**src/rtl/oam_writer.sv**
```systemverilog
// oam_writer: write-side owner of the sprite attribute memory (OAM).
// Game-logic updates are queued in a small FIFO and committed to OAM only
// during blanking, so the object engine never scans a half-updated sprite.
module oam_writer #(
    parameter int unsigned OAM_WIDTH  = 32,
    parameter int unsigned OAM_DEPTH  = 8,
    parameter int unsigned FIFO_DEPTH = 4,
    localparam int unsigned IDX_W     = $clog2(OAM_DEPTH),
    localparam int unsigned PTR_W     = $clog2(FIFO_DEPTH),
    localparam int unsigned CNT_W     = PTR_W + 1
) (
    input  logic                 clk,
    input  logic                 reset,
    input  logic                 video_on,
    input  logic                 wr_valid,
    output logic                 wr_ready,
    input  logic [IDX_W-1:0]     wr_index,
    input  logic [OAM_WIDTH-1:0] wr_data,
    input  logic                 clear_req,
    input  logic [IDX_W-1:0]     oam_addr,
    output logic [OAM_WIDTH-1:0] oam_data,
    output logic [CNT_W-1:0]     pending,
    output logic                 commit_done
);

    // Reserved field [30:27] is never stored.
    localparam logic [OAM_WIDTH-1:0] RSVD_MASK = OAM_WIDTH'(32'h7800_0000);
    localparam logic [IDX_W-1:0]     LAST_IDX  = IDX_W'(OAM_DEPTH - 1);
    localparam logic [CNT_W-1:0]     FULL_CNT  = CNT_W'(FIFO_DEPTH);

    typedef struct packed {
        logic [IDX_W-1:0]     idx;
        logic [OAM_WIDTH-1:0] data;
    } upd_t;

    typedef enum logic [1:0] {
        S_IDLE   = 2'd0,
        S_CLEAR  = 2'd1,
        S_COMMIT = 2'd2
    } state_t;

    state_t               state;
    state_t               state_nx;

    upd_t                 fifo_mem [FIFO_DEPTH];
    logic [PTR_W-1:0]     wr_ptr;
    logic [PTR_W-1:0]     rd_ptr;
    logic [CNT_W-1:0]     count;
    logic [CNT_W-1:0]     count_nx;
    logic                 fifo_empty;
    logic                 push;
    upd_t                 head;

    logic                 clear_pending;
    logic [IDX_W-1:0]     clr_cnt;

    logic                 do_pop;
    logic                 do_clr;
    logic                 clr_last;
    logic                 clr_start;
    logic                 done_nx;

    logic [OAM_WIDTH-1:0] oam [OAM_DEPTH];

    assign push       = wr_valid && wr_ready;
    assign fifo_empty = (count == '0);
    assign head       = fifo_mem[rd_ptr];
    assign count_nx   = count + CNT_W'(push) - CNT_W'(do_pop);
    assign pending    = count;

    // State register.
    always_ff @(posedge clk or posedge reset) begin
        if (reset) begin
            state <= S_IDLE;
        end else begin
            state <= state_nx;
        end
    end

    // Next-state and per-cycle commit controls.
    always_comb begin
        state_nx  = state;
        do_pop    = 1'b0;
        do_clr    = 1'b0;
        clr_last  = 1'b0;
        clr_start = 1'b0;
        done_nx   = 1'b0;
        case (state)
            S_IDLE: begin
                if (!video_on) begin
                    if (clear_pending) begin
                        state_nx  = S_CLEAR;
                        clr_start = 1'b1;
                    end else if (!fifo_empty) begin
                        state_nx = S_COMMIT;
                    end
                end
            end
            S_CLEAR: begin
                // Active video pauses the sweep with the counter held.
                if (!video_on) begin
                    do_clr = 1'b1;
                    if (clr_cnt == LAST_IDX) begin
                        clr_last = 1'b1;
                        if (!fifo_empty) begin
                            state_nx = S_COMMIT;
                        end else begin
                            state_nx = S_IDLE;
                            done_nx  = 1'b1;
                        end
                    end
                end
            end
            S_COMMIT: begin
                // The write in the cycle video_on rises still lands, then we stop.
                if (fifo_empty) begin
                    state_nx = S_IDLE;
                end else begin
                    do_pop = 1'b1;
                    if (count == CNT_W'(1)) begin
                        state_nx = S_IDLE;
                        done_nx  = 1'b1;
                    end else if (video_on) begin
                        state_nx = S_IDLE;
                    end
                end
            end
            default: begin
                state_nx = S_IDLE;
            end
        endcase
    end

    // Clear request flag, clear sweep counter and completion pulse.
    always_ff @(posedge clk or posedge reset) begin
        if (reset) begin
            clear_pending <= 1'b0;
            clr_cnt       <= '0;
            commit_done   <= 1'b0;
        end else begin
            commit_done <= done_nx;
            if (clr_last) begin
                clear_pending <= 1'b0;
            end else if (clear_req) begin
                clear_pending <= 1'b1;
            end
            if (clr_start) begin
                clr_cnt <= '0;
            end else if (do_clr) begin
                clr_cnt <= clr_cnt + IDX_W'(1);
            end
        end
    end

    // FIFO pointers, occupancy and ready flag.
    always_ff @(posedge clk or posedge reset) begin
        if (reset) begin
            wr_ptr   <= '0;
            rd_ptr   <= '0;
            count    <= '0;
            wr_ready <= 1'b1;
        end else begin
            if (push) begin
                wr_ptr <= wr_ptr + PTR_W'(1);
            end
            if (do_pop) begin
                rd_ptr <= rd_ptr + PTR_W'(1);
            end
            count    <= count_nx;
            wr_ready <= (count_nx != FULL_CNT);
        end
    end

    // FIFO payload storage; validity is tracked by the pointers.
    always_ff @(posedge clk) begin
        if (push) begin
            fifo_mem[wr_ptr] <= '{idx: wr_index, data: wr_data & ~RSVD_MASK};
        end
    end

    // OAM array and registered read port (read-before-write on collision).
    always_ff @(posedge clk or posedge reset) begin
        if (reset) begin
            for (int unsigned i = 0; i < OAM_DEPTH; i++) begin
                oam[i] <= '0;
            end
            oam_data <= '0;
        end else begin
            oam_data <= oam[oam_addr];
            if (do_clr) begin
                oam[clr_cnt] <= '0;
            end else if (do_pop) begin
                oam[head.idx] <= head.data;
            end
        end
    end

endmodule
```
**config.mk**
```make
export PLATFORM = ihp-sg13g2
export DESIGN_NAME = oam_writer
export DESIGN_NICKNAME = d
export VERILOG_FILES = /design/src/rtl/oam_writer.sv
export SDC_FILE = /design/constraint.sdc
export NUM_CORES = 1
export LEC_CHECK = 0
export ABC_AREA = 1
export BUFFER_PORTS_ARGS = -buffer_cell sg13g2_buf_1
export CAP_MARGIN = 40
export CORE_MARGIN = 22
export CORE_UTILIZATION = 47
export DETAILED_ROUTE_END_ITERATION = 12
export MAX_ROUTING_LAYER = Metal4
export PLACE_DENSITY = 0.77
export RECOVER_POWER = 25
export SLEW_MARGIN = 20
export SYNTH_ARGS = -nofsm -noshare
export SYNTH_HDL_FRONTEND = slang
export SYNTH_SLANG_ARGS = --single-unit
```
**constraint.sdc**
```tcl
create_clock -name clk -period 5.3 [get_ports clk]
set_input_delay 0.265 -clock clk [delete_from_list [all_inputs] [get_ports clk]]
set_output_delay 0.265 -clock clk [all_outputs]
set_load 0.05 [all_outputs]
```
; ---- Word-level counts from Yosys, hierarchy flattened
; Memory sizes are Yosys's and may differ from the RTL's.
; Index checks and enable logic that the tools add are counted.
[totals]
ff_bits = 303
ramBits = 124
in_bits = 43
n_memories = 1
[memory_table]
columns = memory, words, width, rd, rd_clocked_by_memory_dff, write_ports, line_no
row1 = fifo_mem, 4, 31, 1, 0, 1, 45  ; upd_t fifo_mem [FIFO_DEPTH];
[classes]
addsub = 5
n_lt_le_gt_ge = 5
eq_ne = 10
mux = 42
n_bitwise = 5
n_reduce_logical = 9
[ops]
columns = op, count
row1 = 256-bit two-way mux, 2
row2 = 256-bit AND, 1
row3 = 256-bit bitwise mux, 1
row4 = 256-bit NOT, 1
row5 = 32-bit demux with 3-bit select, 2
row6 = 32-bit two-way mux, 4
row7 = 32-bit binary-select mux with 3-bit select, 1
row8 = 1-bit two-way mux, 19
row9 = 2-bit two-way mux, 9
row10 = "4-bit greater-or-equal comparator, second input constant", 3
row11 = 3-bit NOT with 4-bit output, 3
row12 = "4-bit by 1-bit < comparator with 1-bit output, second input constant", 2
row13 = 3-bit two-way mux, 2
row14 = "2-bit != test, second input constant", 3
row15 = "3-bit != test, second input constant", 2
row16 = 2-bit one-hot mux with 3 select lines, 1
row17 = 2-bit nonzero test, 3
row18 = 5-bit AND reduction, 1
row19 = "2-bit by 1-bit adder with 2-bit output, second input constant", 2
row20 = "4-bit != test, second input constant", 1
row21 = 3-bit by 1-bit adder with 3-bit output, 1
row22 = "3-bit by 1-bit adder with 3-bit output, second input constant", 1
row23 = "3-bit by 1-bit == test with 1-bit output, second input constant", 1
row24 = "3-bit == test, second input constant", 1
row25 = other kinds (7), 9

; ---- Logic depth before layout (Yosys ltp)
; Gate-level depths: netlist (run 1).
; An unclocked memory read counts as a cell.
[depth]
depth_word = 9
depth_mapped = 12
depth_no_buf = 10

; ---- Least setup slack after synthesis (run 1)
; OpenSTA, ideal clock, no wires.
[synth_path]
kind = flip-flop to flip-flop
from = register count[1], in the netlist pending[1]
to = register oam[102] (netlist name)
arrival_time_ns = 1.196
t_required_ns = 5.178
slack_ns = 3.982
path_stages_with_launch = 11
path_buffers = 3
cell_sequence = dfrbpq_1 buf_8 nor2_2 nand2_2 nand2_2 a21oi_2 nand2_2 o21ai_1 buf_8 buf_16 o21ai_1
[synth_between]
elab_chain_len = 4
[synth_rtl]
columns = item, line_no
row1 = "start, declared", 48  ; logic [CNT_W-1:0] count;
row2 = "start signal, assigned", 169  ; count <= count_nx;
row3 = 3-bit zero test, 66  ; assign fifo_empty = (count == '0);
row4 = 1-bit two-way mux, 116  ; if (fifo_empty) begin
row5 = 1-bit two-way mux, 88  ; case (state)
row6 = 2-bit nonzero test (no line), --
row7 = "end signal, assigned by index", 193  ; oam[head.idx] <= head.data;
row8 = "end, declared", 63  ; logic [OAM_WIDTH-1:0] oam [OAM_DEPTH];
; Every way passes these cells.
; A chain may end at the register's enable or synchronous reset.

; ---- Worst setup path after layout (run 1)
[layout_path]
from = register rd_ptr[0]
to = register oam[69] (netlist name)
[layout_between]
elab_chain_len = 9
elab_cells_between_ends = 10
cone_classes = 2 x order compare / 5 x mux / 1 x bitwise / 1 x reduce/logical / 1 x memory
[layout_rtl]
columns = item, line_no
row1 = "start, declared", 47  ; logic [PTR_W-1:0] rd_ptr;
row2 = "start signal, assigned", 167  ; rd_ptr <= rd_ptr + PTR_W'(1);
row3 = memory read 4 x 31 bit (*), --
row4 = 3-bit NOT with 4-bit output (not written as such), 193
row5 = 4-bit greater-or-equal comparator (not written as such) / 4-bit by 1-bit < comparator with 1-bit output (equally long branches), 193
row6 = 1-bit logical AND (not written as such), 193
row7 = 32-bit two-way mux (not written as such), 193
row8 = 32-bit demux with 3-bit select, 193
row9 = 256-bit bitwise mux (*), 193
row10 = 256-bit two-way mux (*), 192  ; end else if (do_pop) begin
row11 = 256-bit two-way mux (*), 190  ; if (do_clr) begin
; Every way passes the cells marked *; elsewhere a longest branch is shown, timed or not. The select of a mux whose other input is x is not followed.

==> results of run 1 <==
[how the worst max path moves through the flow]
| stage | from | end |
|---|---|---|
| 6_report | rd_ptr[0]$_DFFE_PP0P_ | oam[69]$_DFFE_PP0P_ |
| 5_1_grt | rd_ptr[0]$_DFFE_PP0P_ | oam[69]$_DFFE_PP0P_ |
| 2_1_floorplan | reset | clear_pending$_DFFE_PP0P_ |
| 4_1_cts | rd_ptr[0]$_DFFE_PP0P_ | oam[69]$_DFFE_PP0P_ |
| 3_5_place_dp | rd_ptr[0]$_DFFE_PP0P_ | oam[69]$_DFFE_PP0P_ |
| 3_3_place_gp | rd_ptr[0]$_DFFE_PP0P_ | oam[69]$_DFFE_PP0P_ |
[sequential cells by signal (all words and copies together) (netlist names)]
name	flops
clr_cnt	3
rd_ptr	2
clear_pending	1
fifo_mem	124
wr_ready	1
oam_data	32
wr_ptr	2
pending	3
commit_done	1
state	2
oam	256
[power by group through the flow]
stage	clock network, uW	logic [uW]	registers [uW]
4_1_cts	2740	2780	6490
6_report	2720	2790	6480
2_1_floorplan	0	2260	6530
3_3_place_gp	0	2620	6480
3_5_place_dp	0	2750	6510
5_1_grt	2850	3150	6560
[cells in the final DEF, fill, tap and decap left out]
master / instances
nand2_1: 488
o21ai_1: 456
dfrbpq_1: 427
buf_1: 332
inv_1: 297
a21oi_1: 160
tiehi: 124
nand3_1: 73
buf_16: 66
a22oi_1: 64
nand2b_1: 33
nor2_2: 31
nor2_1: 30
nor2b_1: 20
nand2_2: 13
inv_4: 9
xnor2_1: 6
nor3_1: 5
inv_2: 1
a21oi_2: 1
xor2_1: 1
nor4_1: 1
[stage by stage]
stage	cells	utilization	area, um2	total power, uW	setup WS (ps)
floorplan	2402	-	38100	8790	2250
global placement	2572	0.481	37800	9100	2970
detailed placement	2572	0.481	37800	9260	2880
CTS	2638	0.519	40800	12000	2850
global route	2638	0.519	40800	12600	2600
finish	2638	0.519	40800	12000	2840
[layout make-up]
type | instances | area (um2)
fill | 4304 | 37800
sequential | 427 | 20900
multi-input combinational | 1382 | 11800
clock buffer | 66 | 2990
timing repair buffer | 332 | 2410
inverter | 307 | 1720
tie | 124 | 900
[logic make-up after synthesis]
| group | after synthesis | synth area share |
|---|---|---|
| compound gates | 681 | 0.169 |
| xor+xnor | 7 | 0.00273 |
| buf+inv | 469 | 0.118 |
| flops | 427 | 0.563 |
| other cells | 1 | 0.000195 |
| simple gates | 694 | 0.147 |
[layer usage]
layer / track usage / vias to the layer above / part of all wire
Metal5: - / - / 0
Metal1: - / 8294 / -
Metal2: 0.191 / 7113 / 0.51
Metal4: 0.000522 / 0 / 0.034
Metal3: 0.128 / 381 / 0.45
[critical path, stage by stage, from the launching register on]
cell,delay [ps]
dfrbpq_1,190
buf_1,190
buf_1,190
buf_1,200
buf_1,180
buf_1,180
buf_1,160
buf_1,160
buf_1,180
a21oi_1,100
o21ai_1,60
nand2_1,160
nor2_2,190
nand2_1,100
o21ai_1,60
==> metrics.cfg, run 1 <==
[worst_hold_path]
hold_depth=3
min-delay-start=clear_req
hold_end=clear_pending$_DFFE_PP0P_
hold_class=in -> reg

[cts]
ctsResizeCount=0
clkLatencyLatePin_ps=280
cts_buffer_depth=3
cts_inserted_buffers=63
postCtsSetupBuffers=0
cts_hold_buf=0
cts-root-buf=buf_16
clk_pin_slew_ps=30
htree_levels=3
cts_sinks=427
cts_tree=done

[synthesis]
synth_seq_area_share=0.563
synth_area_leader_cell=dfrbpq_1
synth_area_um2=37200
synthDistinctLibCells=26
synth_top_area_frac=0.563
synthCells=2279
yosys_warnings=1
synth_common_cells=nand2_1 (487), o21ai_1 (456), dfrbpq_1 (427), inv_1 (297), a21oi_1 (160)
yosysMostFrequentCell=nand2_1
yosys_register_bits=427
synth_area_leaders=dfrbpq_1 (56%), o21ai_1 (11%), nand2_1 (9.5%), inv_1 (4.4%), a21oi_1 (3.9%)
avgSynthCellArea_um2=16.3
synth_ff_type=dfrbpq_1

[route]
num_vias=15800
dr.pass1.iters=5
wl_metal4_um=2150
routedWlPerCell_um=24.2
vias_per_cell=5.98
remaining_drc_errors=0
drtIter0Drc=902
totalWireLength_um=63900
wl_metal2_um=32700
dr_wl_metal3_um=29100
ant_nets=0

[timing]
post-route-min-period_ps=2460
worst_pin_slew_ps=488
slew_viol_final=0
hold_viol_final=0
clock.fmax_mhz=407
drv_fanout=0
clock-skew-final_ps=9.75
setup_viol=0
hold_slack_ps=153
fin_crit_sh=0.464
relSlewSlack=0.806
setup_tns_ps=0
rsz0062_at_grt=no

[status]
status=finished clean

[floorplan]
dieArea_um2=106000
fp.coreArea_um2=78500
initial_core_util=0.473
die_w_um=325
num_rows=74
fp.dieH_um=325
ios=80
nWellTaps=0

[global_routing]
grt_usage=0.108
grt_pass1_wl_um=103000
overflow=0
grt_pass1_vias=16100
grt_max_degree=9
grt_antenna_before_repair=0

[critical_path]
crit_arrival_ps=2590
endpoint_kind=flop
worstReg2RegEnd=oam[69]$_DFFE_PP0P_
ff2ff_path_depth=14
critPathMaxFanout=8
ff2ff_setup_slack_ps=2840
worstSetupPathType=reg -> reg
cp.required_ps=5430
startpoint_type=flop
r2r-start=rd_ptr[0]$_DFFE_PP0P_

[placed_design]
place_congestion=0.602
dp_hpwl_um=49100
io_buffers=75

[power]
intPower_uw=8840
p_sw_uw=3160
p_comb_frac=0.233
pwr-share-clk=0.227
seqPwrFrac=0.540
sw_frac_of_total=0.263
leakage_uw=2.61
p_per_area_nw_per_um2=294
irDropWorstVdd_uv=6480

[final_layout]
area_growth_pct=9.76
fin_nets=2680
drive_above_1_share=0.0459
diodes=0

[flow_run]
maxCapViolations=0

Power figures use the tool's default switching activity.
==> run 2, diff against run 1 <==
Clock period 5.3 ns to 2.25 ns, I/O delays scaled along.
==> run 2 against run 1 <==
  * First-iteration DRC count is 2.5% lower
  * Largest cell class unchanged
  * Combinational power is 140% higher
  * Die area stayed put
  * Non-clock buffer count is 32 higher
  * Hold slack worse by 85 ps
  * Largest power group unchanged
  * Sequential cell count stayed put
  * Wire length is 2.9% higher
  * Clock power is 140% higher
==> metrics.cfg, run 2 (synthesized netlist as in run 1, its figures left out) <==
[power]
irDropWorstVdd_uv=16400
p_per_area_nw_per_um2=690
finalPower_uw=28400
leakage_uw=2.60

[route]
ant_nets=0
routedWlPerCell_um=24.6
totalWireLength_um=65700
num_vias=16100
drtIter0Drc=879
dr_wl_metal3_um=29500
vias_per_cell=6.05
dr.pass1.iters=7
wl_metal4_um=2690
remaining_drc_errors=0
wl_metal2_um=33500

[final_layout]
regMostFlops=oam
final_cell_mix=nand2_1 (487), o21ai_1 (456), dfrbpq_1 (427), buf_1 (348), inv_1 (297)
reg_top3=oam (256), fifo_mem (124), oam_data (32)
largest_register_ffs=256
area_growth_pct=10.6
fillCellCount=4241
drive_above_1_share=0.0517
fin_util=0.523
final_area_um2=41100
final_common_cell=nand2_1
diodes=0
fin_nets=2712

[placed_design]
place_area_um2=38100
dp_hpwl_um=51100
place_congestion=0.606
io_buffers=75
dp_slack_ps=442

[floorplan]
fp.coreArea_um2=78500
dieArea_um2=106000
fp.dieH_um=325
initial_core_util=0.473
num_rows=74
nWellTaps=0
die_w_um=325
ios=80

[critical_path]
crit_arrival_ps=2020
critPathMaxStageDelay_ps=320
startpoint_type=flop
critPathMaxFanout=8
crit_family=compound AO/OA/AOI/OAI gates
path_buf_inv=2
r2r-start=rd_ptr[0]$_DFFE_PP0P_
worstReg2RegEnd=oam[223]$_DFFE_PP0P_
ff2ff_setup_slack_ps=380
crit_path_frequent_cell=o21ai_1
cp.depth=9
cp.required_ps=2400
crit_end=oam[223]$_DFFE_PP0P_
worstSetupPathType=reg -> reg
critical_path.cell_chain=buf_1, a21oi_1, o21ai_1, nand2_1, nor2_2, nand2_2, o21ai_1, buf_1, o21ai_1
setup.worst_path.start=rd_ptr[0]$_DFFE_PP0P_
ff2ff_path_depth=9
endpoint_kind=flop
crit_path_top_delay_cell=buf_1

[timing]
timing.final.ws_setup_ps=383
drv_fanout=0
worst_pin_slew_ps=731
setup_viol=0
clock.fmax_mhz=536
post-route-min-period_ps=1870
slew_viol_final=0
relSlewSlack=0.708
rsz0062_at_grt=no
setup_tns_ps=0
fin_crit_sh=0.830
hold_viol_final=0
clock-skew-final_ps=6.08

[cts]
cts_buffer_depth=3
cts_sinks=427
cts_tree=done
cts-root-buf=buf_16
ctsResizeCount=0
htree_levels=3
clk_pin_slew_ps=20
cts_inserted_buffers=63
clkLatencyLatePin_ps=280

[global_routing]
grt_max_degree=9
grt_antenna_before_repair=0
grt_usage=0.111
grt_pass1_wl_um=105000
grt_pass1_vias=16200
overflow=0

[status]
status=finished clean

[worst_hold_path]
hold_class=in -> reg

[flow_run]
maxCapViolations=0

## run 2: worst min-delay path, delay by kind of cell
kind / cells / cell delay (ps)
AOI/OAI and AO/OA: 1 / 70
buffers and inverters: 2 / 120
## run 2: metrics by stage
step / hold WS (ps) / instances
floorplan: 220 / 2402
global placement: 264 / 2603
detailed placement: 266 / 2603
CTS: 17.0 / 2670
global route: 24.7 / 2670
finish: 67.8 / 2670
## run 2: layout make-up
class                      count  area (um2)  area share
sequential                   427       20900       0.509
multi-input combinational   1382       11800       0.288
clock buffer                  66        2990      0.0729
timing repair buffer         364        2710      0.0658
inverter                     307        1720      0.0419
tie                          124         900      0.0219
## run 2: worst min path at each step
stage | start | end | slack, ps | depth (start not counted)
2_1_floorplan | clear_req | clear_pending$_DFFE_PP0P_ | 220 | 2
3_3_place_gp | oam[188]$_DFFE_PP0P_ | oam[188]$_DFFE_PP0P_ | 260 | 1
3_5_place_dp | oam[190]$_DFFE_PP0P_ | oam[190]$_DFFE_PP0P_ | 270 | 1
4_1_cts | wr_data[23] | fifo_mem[1][23]$_DFFE_PP_ | 20 | 3
5_1_grt | wr_data[23] | fifo_mem[0][23]$_DFFE_PP_ | 20 | 3
6_report | wr_data[22] | fifo_mem[2][22]$_DFFE_PP_ | 70 | 3
## run 2: timing repair
item	CTS	global route
endpoints found under the hold margin	1	0
setup buffers	0	0
hold buffers	1	0
## run 2: per-layer routing
metal   global-route usage  up-vias  part of all wire
Metal4            0.000683        0             0.041
Metal3               0.130      526              0.45
Metal5                   -        -                 0
Metal2               0.198     7251              0.51
Metal1                   -     8371                 -
## run 2: power breakdown
group          internal [uW]  total [uW]  switching [uW]
registers              14500       15300             803
logic                   2140        6660            4520
clock network           4260        6410            2150
